### src/rtl/frame_to_sdram_writer.sv
// rtl/frame_to_sdram_writer.sv - packs pixel byte pairs into 16-bit words and writes a frame to SDRAM
module frame_to_sdram_writer #(
    parameter int LINES      = 1024,
    parameter int LINE_WORDS = 512
) (
    input  logic        iCLK,
    input  logic        iRST,
    input  logic [5:0]  iFRAME_ID,
    input  logic        iSTART,
    input  logic        iABORT,
    input  logic [7:0]  iPIX_DATA,
    input  logic        iPIX_VALID,
    output logic        oPIX_READY,
    output logic        oWR_EN,
    output logic [24:0] oWR_ADDR,
    output logic [15:0] oWR_DATA,
    input  logic        iWAIT_REQUEST,
    output logic        oBUSY,
    output logic        oDONE
);

    localparam logic [2:0] S_IDLE   = 3'd0;
    localparam logic [2:0] S_FILL_U = 3'd1;
    localparam logic [2:0] S_FILL_L = 3'd2;
    localparam logic [2:0] S_WRITE  = 3'd3;
    localparam logic [2:0] S_DONE   = 3'd4;

    localparam logic [9:0] LAST_LINE = 10'(LINES - 1);
    localparam logic [8:0] LAST_WORD = 9'(LINE_WORDS - 1);

    logic [2:0]  state_q, state_d;
    logic [5:0]  frame_q, frame_d;
    logic [9:0]  line_q,  line_d;
    logic [8:0]  word_q,  word_d;
    logic [15:0] data_q,  data_d;

    always_comb begin
        state_d = state_q;
        frame_d = frame_q;
        line_d  = line_q;
        word_d  = word_q;
        data_d  = data_q;
        // Abort wins over everything else, including a byte or write handshake this cycle.
        if (iABORT && state_q != S_IDLE) begin
            state_d = S_IDLE;
        end else begin
            case (state_q)
                S_IDLE: begin
                    if (iSTART) begin
                        frame_d = iFRAME_ID;
                        line_d  = '0;
                        word_d  = '0;
                        state_d = S_FILL_U;
                    end
                end
                S_FILL_U: begin
                    if (iPIX_VALID) begin
                        data_d[15:8] = iPIX_DATA;
                        state_d      = S_FILL_L;
                    end
                end
                S_FILL_L: begin
                    if (iPIX_VALID) begin
                        data_d[7:0] = iPIX_DATA;
                        state_d     = S_WRITE;
                    end
                end
                S_WRITE: begin
                    if (!iWAIT_REQUEST) begin
                        state_d = S_FILL_U;
                        if (word_q == LAST_WORD) begin
                            word_d = '0;
                            // The final line leaves line at LINES-1 so counters never wrap.
                            if (line_q == LAST_LINE) begin
                                state_d = S_DONE;
                            end else begin
                                line_d = line_q + 10'd1;
                            end
                        end else begin
                            word_d = word_q + 9'd1;
                        end
                    end
                end
                S_DONE:  state_d = S_IDLE;
                default: state_d = S_IDLE;
            endcase
        end
    end

    always_ff @(posedge iCLK) begin
        if (iRST) begin
            state_q <= S_IDLE;
            frame_q <= '0;
            line_q  <= '0;
            word_q  <= '0;
            data_q  <= '0;
        end else begin
            state_q <= state_d;
            frame_q <= frame_d;
            line_q  <= line_d;
            word_q  <= word_d;
            data_q  <= data_d;
        end
    end

    assign oPIX_READY = (state_q == S_FILL_U) || (state_q == S_FILL_L);
    assign oWR_EN     = (state_q == S_WRITE);
    assign oWR_ADDR   = {frame_q, line_q, word_q};
    assign oWR_DATA   = data_q;
    assign oBUSY      = (state_q == S_FILL_U) || (state_q == S_FILL_L) || (state_q == S_WRITE);
    assign oDONE      = (state_q == S_DONE);

endmodule

### config.mk
export PLATFORM = ihp-sg13g2
export DESIGN_NAME = frame_to_sdram_writer
export DESIGN_NICKNAME = d
export VERILOG_FILES = /design/src/rtl/frame_to_sdram_writer.sv
export SDC_FILE = /design/constraint.sdc
export NUM_CORES = 1
export LEC_CHECK = 0
export BUFFER_PORTS_ARGS = -buffer_cell sg13g2_buf_2
export CAP_MARGIN = 20
export CORE_MARGIN = 20
export CORE_UTILIZATION = 24
export CTS_CLUSTER_DIAMETER = 80
export DETAILED_ROUTE_END_ITERATION = 8
export PLACE_DENSITY = 0.4
export SYNTH_ARGS = -nofsm -noshare
export SYNTH_HDL_FRONTEND = slang
export SYNTH_SLANG_ARGS = --single-unit
export TNS_END_PERCENT = 30
### constraint.sdc
create_clock -name iCLK -period 1.3 [get_ports iCLK]
set_clock_uncertainty 0.15 [all_clocks]
set_input_delay 0.065 -clock iCLK [delete_from_list [all_inputs] [get_ports iCLK]]
set_output_delay 0.065 -clock iCLK [all_outputs]
set_load 0.05 [all_outputs]
==> results.md, run 1 <==
- After detailed routing, the total wire length is between 9000 and 10000 microns.
- The clock tree buffer depth is 2.
- The share of the yosys chip area belonging to registers is 0.509.
- The H-tree was split into 3 levels.
- After the first detailed-routing iteration, the DRC count stood at 45.
- In this run the tightest slew margin relative to its limit is 0.900.
- The number of pins exceeding their max-slew limit in the final report is 0.
- The final sum of negative setup slack is 0 ns.
- The number of vias in the routed layout is around 2200.
- The share of the core filled with cells in the final layout is 0.354.
- The die covers ~30000 sq um.
- For this run, global-route usage on Metal3 was measured as 0.0725.
- The smallest hold slack is between 0.02 and 0.025 ns.
- The number of well taps is 0.
- The total of max-cap violations is 0.
- The critical-path cell with the highest stage delay is sg13g2_dfrbpq_2.
- At the end of routability-driven placement, the weighted congestion stood at 0.513.
- The first global-routing pass estimated roughly 16000 microns of wire.
- The remaining number of nets flagged by the antenna check after routing is 0.
- In the global route stage, overall resource usage came out at 0.0472.
- Before antenna repair, the detailed router went through 4 iterations.
- The number of distinct library cells after synthesis is 33.
- The overall power consumption is ~2.8 mW.
- The most common cell after layout, fill and taps aside is sg13g2_buf_2.
- The peak supply drop is about 0.0056 V.
- Of the cells placed in the final design, the portion with a size suffix greater than 1 is 0.262.
- The starting density of the core is 0.249.
- The critical path's largest stage delay is 0.20 ns.
- Timing would allow up to 0.809 GHz.
- The synthesized flop and latch total is 44.
- After clock tree synthesis, the clock-pin slew on the worst setup and hold paths is 0.05 ns.
- Setup repair after global routing could not meet its margin everywhere.
- The signal arrival time at the worst endpoint is ~1.2 ns.
- In this run the tool buffered the top-level ports with 64 buffer cells.
- The warning count from the yosys run is 1.
- In the global route stage, Metal4 resource usage came out at 0.
- The number of buffer and inverter instances along the worst setup path is 1.
- In this run the power density over the cells is 471 nW/um^2.
- The worst setup path is captured at a register.
- The final antenna diode count is 0.
- The clock sink count is 44.
- The die width is 173 microns.
- The cell area after technology mapping is 4240 sq um.
- The signed area change from the synthesized netlist to the final layout is 42.4%.
- The overall die height is 173 microns.
- In this run the most used layer during global routing was Metal2.
- The number of hold violations in the final report came to 0.
- The total area inside the core boundary comes to approximately 17000 sq um.
- The global-route congestion overflow total is 0.
- Setup violations remaining at the end of the flow were counted as 0.
- The maximum number of pins on one net before global-route repair is 9.
- The nature of the critical path startpoint is a register.
- The dominant delay contributor by cell family on the critical path is simple AND/OR/NAND/NOR gates.
- Data on the critical path is required at its endpoint by 1.26 ns.
- The tree is rooted in a sg13g2_buf_4.
- In the layout the commonest cells are sg13g2_buf_2 (71), sg13g2_buf_1 (50), sg13g2_tiehi (44), sg13g2_nand2_1 (36), sg13g2_a21oi_1 (32).
- Clock latency on the worst-skew pair, taken at its later pin, is 0.23 ns.
- The via count of the first global-routing pass is approximately 2500.
- The flow ran to the end, and the final reports show no timing, DRC or antenna violations.
- The Metal2 usage is 0.122.
- The predominant post-synthesis flop cell is sg13g2_dfrbpq_1.
- The critical path class is register to register.
- The total CTS buffers is 9.
- The top-level port count is 65.
- The number of max-fanout violations in the final report is 0.
- The share of the clock period used by the worst path is 0.951.
- Along the worst path, the maximum fanout reaches 6.
- In this run the core area contains 34 standard-cell rows.
- Dividing the detail-routed wire length by the instance count gives 22.0 microns.
- The half-perimeter wire length of the detailed placement result is 7920 microns.
- After the flow finishes, the layout carries non-filler instances totaling 455.
- Traced cell by cell, the critical path runs through nand4_1 -> nor3_2 -> buf_2 -> nor2b_2 -> a21o_1 -> nand3_1.
- The net count reported at finish is 470.
- The static leakage power is 700 nW.
- For the pin with the worst max-slew slack, the measured transition is 0.252 ns.
- The detailed-route DRC error count is 0.
- The class of the tightest hold or removal check is input pin to register.
- Dividing the detail-routed via count by the number of cells gives 4.91.
- The mean area per synthesized cell is 15.9 sq um.
- The minimum clock period is ~1.2 ns.
- After detailed placement, the design holds a cell count of 414.
- The initial antenna violation count was 0.
- The clock tree from TritonCTS is done.
- The post-synthesis instance total is 267.
layer usage:
layer	wire length, microns	vias up
Metal1	-	1272
Metal2	5550	952
Metal4	101	0
Metal3	4340	10
Metal5	0	-
worst register-to-register path, stage delays in order, from the launching register on:
cell	delay, ns
sg13g2_dfrbpq_2	0.20
sg13g2_nand4_1	0.18
sg13g2_nor3_2	0.09
sg13g2_buf_2	0.12
sg13g2_nor2b_2	0.17
sg13g2_a21o_1	0.14
sg13g2_nand3_1	0.08
kinds of logic (layout without fill, tap and decap cells):
kind of cell,Yosys count,after routing,synth area share
AOI/OAI and AO/OA,46,46,0.104
xor gates and xnor gates,8,8,0.0274
buffers and inverters,28,173,0.0514
DFF,44,44,0.509
muxes,1,1,0.00428
other,1,44,0.00171
and+or+nand+nor,139,139,0.302
sequential cells by signal (all words and copies together), names as in the netlist:
register / flops
frame_q: 6
word_q: 9
state_q: 3
line_q: 10
oWR_DATA: 16
stage by stage:
step	worst slack, ns	cell area, sq um
2_1_floorplan	-0.0339	4590
3_3_place_gp	0.00194	5490
3_5_place_dp	-0.0298	5490
4_1_cts	-0.0187	5940
5_1_grt	-0.0573	6030
6_report	0.0636	6030
layout make-up:
class	instances	area, sq um
Multi-Input combinational cell	194	1890
Sequential cell	44	2190
Clock inverter	4	21.8
Tie cell	44	319
Inverter	16	87.1
Fill cell	1182	11000
Timing Repair Buffer	141	1380
Clock buffer	12	152
timing repair:
| action | CTS | global route |
|---|---|---|
| hold endpoints to repair | 25 | 0 |
| setup endpoints to repair | 4 | 26 |
| hold buffers | 17 | 0 |
| gates resized for setup | 1 | 9 |
| pin swaps | 1 | 8 |
| gates cloned | 0 | 0 |
| setup buffers | 0 | 8 |
synth_stat cells (4+ instances only):
library cell | count | area (sq um)
sg13g2_nand4_1 | 11 | 120
sg13g2_nor3_1 | 4 | 36.3
sg13g2_nand2_1 | 37 | 269
sg13g2_buf_1 | 5 | 36.3
sg13g2_a21oi_1 | 32 | 290
sg13g2_inv_1 | 16 | 87.1
sg13g2_nor2_1 | 16 | 116
sg13g2_nand3_1 | 19 | 172
sg13g2_nand2b_1 | 19 | 172
sg13g2_dfrbpq_1 | 44 | 2160
sg13g2_and2_1 | 8 | 72.6
sg13g2_xnor2_1 | 8 | 116
sg13g2_nor4_1 | 5 | 54.4
sg13g2_o21ai_1 | 7 | 63.5
power by group:
part | switching [mW] | total [mW] | internal (mW)
Clock | 0.325 | 0.616 | 0.290
Combinational | 0.202 | 0.338 | 0.136
Sequential | 0.0152 | 1.89 | 1.87
final timing paths:
kind	startpoint	end	slack [ns]	cells past startpoint
worst min-delay path	iWAIT_REQUEST	state_q[1]$_SDFFE_PP0P_	0.02	5
worst max register to register	word_q[8]$_SDFFE_PP0P_	line_q[2]$_SDFFE_PP0P_	0.06	6
worst max-delay path	word_q[8]$_SDFFE_PP0P_	line_q[2]$_SDFFE_PP0P_	0.06	6
worst min register to register	frame_q[2]$_SDFFE_PP0P_	frame_q[2]$_SDFFE_PP0P_	0.15	2
No activity file was read; power rests on OpenSTA's default activity.
==> inputs of run 2 (changes only) <==
--- a/config.mk
+++ b/config.mk
@@ -11,7 +11,7 @@
 export CORE_UTILIZATION = 24
 export CTS_CLUSTER_DIAMETER = 80
 export DETAILED_ROUTE_END_ITERATION = 8
-export PLACE_DENSITY = 0.4
+export PLACE_DENSITY = 0.39
 export SYNTH_ARGS = -nofsm -noshare
 export SYNTH_HDL_FRONTEND = slang
 export SYNTH_SLANG_ARGS = --single-unit
==> constraint.sdc (replaced) <==
create_clock -name iCLK -period 1.5 [get_ports iCLK]
set_clock_uncertainty 0.15 [all_clocks]
set_input_delay 0.075 -clock iCLK [delete_from_list [all_inputs] [get_ports iCLK]]
set_output_delay 0.075 -clock iCLK [all_outputs]
set_load 0.05 [all_outputs]
==> run 2 against run 1 <==
Against the previous run:
- total power decreased by 15%
- cell count decreased by 5.1%
- register-to-register slack improved by 0.05 ns
- clock-buffer cell count decreased by 3
- maximum frequency decreased by 11%
- critical path depth unchanged
- highest routed layer unchanged
- first-iteration DRC count increased by 44%
- sequential power decreased by 14%
- largest power group unchanged
- sequential share of layout area increased by 1.0 points
- critical endpoint is now frame_q[0]$_SDFFE_PP0P_
- sequential cell count unchanged
- global-route usage decreased by 0.16 points
==> results.md, run 2 (synthesis results as in run 1) <==
- The run finished with clean final reports.
- The overall power consumption was 2.42 mW (-15%).
- The first-pass GRT wire length is 15400 microns (-4.1%).
- The overall die height was 173 microns (unchanged).
- The smallest hold slack is 0.129 ns (+0.105 ns).
- The share of the core filled with cells in the final layout was 0.340 (-0.0144).
- The clock sink count is 44 (unchanged).
- The total of max-cap violations was 0 (unchanged).
- The top-level port count is 65 (unchanged).
- The standard cell core area is 17000 sq um (unchanged).
- The transition time at the pin with the least slew margin was 0.338 ns (+0.0863 ns).
- The number of pins exceeding their max-slew limit in the final report was 0 (unchanged).
- The clock tree buffer depth is 2 (unchanged).
- The number of well taps is 0 (unchanged).
- The starting density of the core is 0.249 (unchanged).
- The routability congestion estimate from global placement is 0.532 (+3.7%).
- The count of endpoints failing setup in the final report is 0 (unchanged).
- Setup repair after global routing left no endpoint under its margin.
- The net count reported at finish was 450 (-4.3%).
- In the layout the commonest cells are sg13g2_buf_2 (68), sg13g2_tiehi (44), sg13g2_dfrbpq_1 (43), sg13g2_nand2_1 (36), sg13g2_a21oi_1 (32).
- The flip-flop count of the largest register, all copies and words added is 16 (unchanged).
- The routed wire length per instance is 22.5 microns (+2.4%).
- STA classifies the critical path startpoint as a register.
- The post-layout instance area is 5790 sq um (-4.1%).
- The half-perimeter wire length of the detailed placement result came to 7640 microns (-3.5%).
- The most common cell after layout, fill and taps aside is sg13g2_buf_2.
- The layout cell share with drive strength beyond 1 is 0.211 (-0.0509).
- The terminating pin of the worst hold path is frame_q[5]$_SDFFE_PP0P_.
- The remaining number of nets flagged by the antenna check after routing is 0 (unchanged).
- The slack of the worst reg-to-reg path was 0.12 ns (+0.05 ns).
- The die width is 173 microns (unchanged).
- The number of detailed-routing iterations run before antenna repair came to 4 (unchanged).
- The initial antenna violation count is 0 (unchanged).
- The maximum operating frequency is 0.722 GHz (-11%).
- The global-route congestion overflow total is 0 (unchanged).
- The placed cell area is 5200 sq um (-5.2%).
- The worst-case setup margin in the final layout came to 0.115 ns (+0.0519 ns).
- The highest net fanout along the worst path came to 8 (+2).
- In this run the critical register-to-register path is captured at frame_q[0]$_SDFFE_PP0P_.
- The final wirelength is 9720 microns (-2.7%).
- The signal arrival time at the worst endpoint was 1.35 ns (+0.15 ns).
- The level count of the clock H-tree came to 3 (unchanged).
- The count of routing violations after the opening detailed-route iteration is 65 (+44%).
- The total CTS buffers came to 9 (unchanged).
- The power per unit of standard cell area was 418 nW/um^2 (-11%).
- The number of inserted filler cells in the final layout was 1182 (unchanged).
- The area growth from synthesis to layout is 36.7%.
- The depth of the worst register-to-register path is 6 (unchanged).
- The pre-CTS worst setup slack is 0.000992 ns (+0.0308 ns).
- The maximum number of pins on one net before global-route repair is 9 (unchanged).
- TritonCTS built the clock tree.
- The sort of element at the end of the critical path is a register.
- The remaining max-slew budget at the tightest pin is 0.865 (-0.0344).
- The critical path class is register to register.
- The clock transition at the register clock pins on the worst setup and hold paths after CTS is 0.05 ns (about the same).
- The peak supply drop is 0.00350 V (-38%).
- The number of hold violations in the final report is 0 (unchanged).
- The count of input and output buffers is 64 (unchanged).
- The data required time at the worst endpoint is 1.46 ns (+0.20 ns).
- The final antenna diode count is 0 (unchanged).
- The global-route usage over all layers is 0.0456 (-0.00156).
- The insertion delay to the later sink of the worst-skew pair is 0.23 ns (about the same).
- The share of the clock period used by the worst path was 0.923 (-0.0281).
- The number of max-fanout violations in the final report came to 0 (unchanged).
- The area of the die is 29900 sq um (unchanged).
- The ratio of routed vias to standard cells is 5.24 (+6.7%).
- The hold path depth is 5 (unchanged).
- The startpoint of the lowest-slack register-to-register path is state_q[1]$_SDFFE_PP0P_.
- The hold path startpoint is iSTART.
- The detailed-route DRC error count is 0 (unchanged).
- The path class of the tightest hold or removal check is input pin to register.
- Clock tree synthesis selected as its root buffer the cell sg13g2_buf_4.
- The minimum clock period is 1.38 ns (+0.148 ns).
- The static leakage power is 714 nW (+2.0%).
- The via count of the first global-routing pass came to 2458 (-1.1%).
- The number of vias in the routed layout is 2263 (+1.3%).
- The number of placement rows is 34 (unchanged).
[run 2: cell count changes in the layout (fill, tap and decap cells not counted), sizes merged]
cell and change:
buf -27, dlygate4sd3 +4
[run 2: power breakdown]
part           switching (mW)  internal [mW]  total [mW]
Sequential             0.0139           1.62        1.63
Clock                   0.275          0.229       0.505
Combinational           0.170          0.111       0.281
[run 2: what timing repair did]
action,4_1_cts,5_1_grt
hold buffers,21,0
setup endpoints to repair,1,10
pin swaps,0,5
hold endpoints to repair,25,0
resized for setup,1,4
setup buffers,0,8
[run 2: metal layers]
| metal | wire length, microns | share of wire | track usage | vias up |
|---|---|---|---|---|
| Metal1 | - | - | - | 1230 |
| Metal4 | 122 | 0.013 | 0 | 0 |
| Metal5 | 0 | 0 | 0 | - |
| Metal3 | 4870 | 0.50 | 0.0808 | 15 |
| Metal2 | 4720 | 0.49 | 0.104 | 1018 |
[run 2: worst max-delay path, stage by stage, from the launching register on]
cell and delay [ns]:
sg13g2_dfrbpq_2 0.22, sg13g2_buf_1 0.10, sg13g2_nor2_2 0.10, sg13g2_buf_2 0.14
sg13g2_nand3_1 0.10, sg13g2_a21oi_1 0.08, sg13g2_dlygate4sd3_1 0.38
[run 2: layout make-up]
cell class	instances	area, sq um	area share
Clock buffer	9	131	0.0226
Tie cell	44	319	0.0552
Sequential cell	44	2160	0.373
Multi-Input combinational cell	194	1870	0.324
Timing Repair Buffer	121	1200	0.207
Inverter	16	87.1	0.0150
Clock inverter	4	21.8	0.00376
[run 2: worst max path at each step]
stage / start / end / cells after the start
floorplan: line_q[7]$_SDFFE_PP0P_ / line_q[3]$_SDFFE_PP0P_ / 5
global placement: line_q[2]$_SDFFE_PP0P_ / line_q[5]$_SDFFE_PP0P_ / 5
detailed placement: line_q[2]$_SDFFE_PP0P_ / line_q[5]$_SDFFE_PP0P_ / 5
CTS: state_q[1]$_SDFFE_PP0P_ / frame_q[0]$_SDFFE_PP0P_ / 6
global route: state_q[2]$_SDFFE_PP0P_ / frame_q[0]$_SDFFE_PP0P_ / 6
finish: state_q[1]$_SDFFE_PP0P_ / frame_q[0]$_SDFFE_PP0P_ / 6
[run 2: per-stage QoR]
| stage | TNS [ns] | cells |
|---|---|---|
| 3_3_place_gp | -0.0741 | 390 |
| 4_1_cts | 0 | 424 |
| 3_5_place_dp | 0 | 390 |
| 2_1_floorplan | 0 | 310 |
| 5_1_grt | 0 | 432 |
| 6_report | 0 | 432 |
==> inputs of run 3 (changes only) <==
==> constraint.sdc (replaced) <==
create_clock -name iCLK -period 1.5 [get_ports iCLK]
set_clock_uncertainty 0.15 [all_clocks]
set_input_delay 0.225 -clock iCLK [delete_from_list [all_inputs] [get_ports iCLK]]
set_output_delay 0.225 -clock iCLK [all_outputs]
set_load 0.05 [all_outputs]
==> run 3 against run 2 <==
Against the previous run:
- utilization down 1.2 points
- first-iteration DRC count down 22%
- sequential power about the same
- combinational power down 6%
- cell count down 2.8%
- sequential share of layout area up 1.3 points
- global-route usage about the same
- clock-buffer cell count unchanged
- wire length up 0.43%
- critical path type is now register to primary output
==> results.md, run 3 (synthesis results as in run 1) <==
- The net switching power figure came to 0.473 mW (+3.2%).
- The area of the die is 29900 sq um (unchanged).
- The cell at the root of the clock tree is sg13g2_buf_4.
- The final wirelength is 9760 microns (+0.43%).
- The routing usage on Metal4 is 0 (unchanged).
- The worst setup path is launched from a register.
- The count of endpoints failing setup in the final report came to 0 (unchanged).
- The transition time at the pin with the least slew margin is 0.393 ns (+0.0549 ns).
- The sequential fraction of design power is 0.675 (about the same).
- The number of vias in the routed layout is 2166 (-4.3%).
- The level count of the clock H-tree is 3 (unchanged).
- In this run the most critical hold path is launched from iRST.
- The number of max-fanout violations in the final report came to 0 (unchanged).
- The global-route usage over all layers was 0.0455 (-0.0000978).
- The clock tree from TritonCTS is done.
- The clock transition at the register clock pins on the worst setup and hold paths after CTS came to 0.05 ns (about the same).
- The pre-CTS worst setup slack was 0.0803 ns (+0.0793 ns).
- The power per unit of standard cell area is 433 nW/um^2 (+3.6%).
- The clock sink count is 44 (unchanged).
- The number of cells on the critical path came to 4 (-2).
- The layout cell share with drive strength beyond 1 is 0.200 (-0.0106).
- The total CTS buffers is 9 (unchanged).
- The hold path depth is 2 (-3).
- The via count of the first global-routing pass came to 2357 (-4.1%).
- The critical path launch point is state_q[1]$_SDFFE_PP0P_.
- The net count reported at finish is 438 (-2.7%).
- The smallest hold slack is 0.0108 ns (-0.118 ns).
- The count of routing violations after the opening detailed-route iteration was 51 (-22%).
- In this run the worst setup path terminates at oDONE.
- The top-level port count is 65 (unchanged).
- The routability congestion estimate from global placement is 0.532 (-0.11%).
- The number of hold violations in the final report is 0 (unchanged).
- The startpoint of the lowest-slack register-to-register path is line_q[0]$_SDFFE_PP0P_.
- The Metal2 usage is 0.104 (+0.000601).
- The standard cell core area is 17000 sq um (unchanged).
- The share of power burned in combinational logic is 0.109 (-0.007).
- The post-cts sizing count was 0 (-1).
- The highest net fanout along the worst path is 8 (unchanged).
- The maximum operating frequency is 0.719 GHz (-0.41%).
- The post-layout instance count excluding filler cells is 420 (-2.8%).
- In the layout the commonest cells are sg13g2_buf_2 (64), sg13g2_dfrbpq_1 (44), sg13g2_tiehi (44), sg13g2_nand2_1 (37), sg13g2_buf_1 (34).
- Leaving out fill and tap cells, the most frequent cell in the layout is sg13g2_buf_2.
- The relative contribution of the clock network to total power is 0.216 (+0.007).
- The dominant delay contributor by cell family on the critical path is buffers and inverters.
- The overall power consumption is 2.42 mW (-0.11%).
- The data required time at the worst endpoint is 1.12 ns (-0.34 ns).
- The static leakage power came to 728 nW (+1.9%).
- The number of inserted filler cells in the final layout is 1175 (-0.59%).
- Setup repair after global routing left no endpoint under its margin.
- The worst-case setup margin in the final layout is 0.110 ns (-0.00571 ns).
- The die width is 173 microns (unchanged).
- The share of the clock period used by the worst path is 0.927 (+0.00380).
- The area occupied by registers is 2160 sq um (about the same).
- The first-pass GRT wire length is 15300 microns (-1.1%).
- The number of well taps is 0 (unchanged).
- The fraction of Metal3 tracks used by global routing is 0.0801 (-0.000799).
- The final antenna diode count is 0 (unchanged).
- The number of pins exceeding their max-slew limit in the final report is 0 (unchanged).
- The design internal power is 1.94 mW (-0.88%).
- The number of detailed-routing iterations run before antenna repair is 4 (unchanged).
- The minimum clock period came to 1.39 ns (+0.00571 ns).
- The layer flagged by global routing as most heavily used is Metal2.
- The count of input and output buffers is 64 (unchanged).
- The total of max-cap violations is 0 (unchanged).
- The maximum number of pins on one net before global-route repair is 9 (unchanged).
- The critical-path cell with the highest stage delay is sg13g2_dfrbpq_1.
- The class of the tightest hold or removal check is input pin to register.
- The slack of the worst reg-to-reg path is 0.11 ns (about the same).
- The remaining max-slew budget at the tightest pin is 0.843 (-0.0219).
- The clock tree buffer depth was 2 (unchanged).
- The signal arrival time at the worst endpoint is 1.02 ns (-0.33 ns).
- The global-route congestion overflow total is 0 (unchanged).
- The final sum of negative setup slack came to 0 ns (unchanged).
- The half-perimeter wire length of the detailed placement result is 7750 microns (+1.4%).
- The share of total power consumed by net switching is 0.196 (+0.00627).
- The insertion delay to the later sink of the worst-skew pair was 0.24 ns (about the same).
- The flow ran to the end, and the final reports show no timing, DRC or antenna violations.
- The number of buffer and inverter instances along the worst setup path was 2 (-1).
- The initial antenna violation count is 0 (unchanged).
- STA classifies the critical path endpoint as a primary output.
- The peak supply drop came to 0.00284 V (-19%).
- The number of placement rows came to 34 (unchanged).
- The critical path goes through nor2_2 -> buf_1 -> and2_1 -> buf_2.
- The critical path's largest stage delay is 0.24 ns (-0.14 ns).
- From synthesis to final layout, the design area changed by 31.8%.
- The remaining number of nets flagged by the antenna check after routing is 0 (unchanged).
- The critical path class is register to primary output.
- The number of cells in the design after placement is 395 (+1.3%).
- The flip-flop count of the largest register, all copies and words added came to 16 (unchanged).
- The starting density of the core came to 0.249 (unchanged).
- The area taken by multi-input logic gates came to 1860 sq um (-0.97%).
- The reg-to-reg endpoint is line_q[5]$_SDFFE_PP0P_.
- The depth of the worst register-to-register path is 6 (unchanged).
- The detailed-route DRC error count was 0 (unchanged).
- The overall die height is 173 microns (unchanged).
- The routed wire length per instance is 23.2 microns (+3.3%).
- The ratio of routed vias to standard cells is 5.16 (-1.6%).
-- run 3: cell types whose count changed in the layout (fill, tap and decap cells not counted), sizes merged --
cell / change
dlygate4sd3: -12
-- run 3: timing repair --
item	4_1_cts	5_1_grt
setup endpoints to repair	0	2
setup buffers	0	3
hold buffers	8	1
hold endpoints to repair	9	1
-- run 3: worst min path at each step --
stage | end | slack [ns]
after CTS | frame_q[0]$_SDFFE_PP0P_ | 0.005
after global routing | frame_q[5]$_SDFFE_PP0P_ | 0.003
final | word_q[8]$_SDFFE_PP0P_ | 0.01
after floorplan | frame_q[0]$_SDFFE_PP0P_ | 0.18
after global placement | frame_q[5]$_SDFFE_PP0P_ | 0.14
after detailed placement | frame_q[3]$_SDFFE_PP0P_ | 0.14
-- run 3: per-layer routing --
metal	wire length, microns	up-vias
Metal5	0	-
Metal4	42	0
Metal3	4740	10
Metal2	4980	944
Metal1	-	1212
-- run 3: power groups by stage --
stage	logic, mW	registers [mW]	clock network, mW
3_3_place_gp	0.246	1.65	0
3_5_place_dp	0.246	1.65	0
5_1_grt	0.290	1.63	0.599
4_1_cts	0.260	1.63	0.551
2_1_floorplan	0.127	1.69	0
6_report	0.264	1.63	0.522
-- run 3: layout make-up --
class | count | area share
tie cells | 44 | 0.0572
flip-flops and latches | 44 | 0.386
repair buffers | 109 | 0.181
multi-input cells | 194 | 0.332
clock buffers | 9 | 0.0234
inverters | 16 | 0.0156
clock inverters | 4 | 0.00390
-- run 3: per-stage QoR --
| stage | instance area (sq um) | utilization |
|---|---|---|
| 3_5_place_dp | 5250 | 0.309 |
| 6_report | 5580 | 0.328 |
| 4_1_cts | 5540 | 0.325 |
| 5_1_grt | 5580 | 0.328 |
| 2_1_floorplan | 4550 | - |
| 3_3_place_gp | 5250 | 0.309 |
-- run 3: worst register-to-register path, delay by kind of cell (launching register included) --
| family | cells | stage delay, ns |
|---|---|---|
| and+or+nand+nor | 5 | 0.72 |
| DFF | 1 | 0.25 |
| buffers and inverters | 1 | 0.16 |
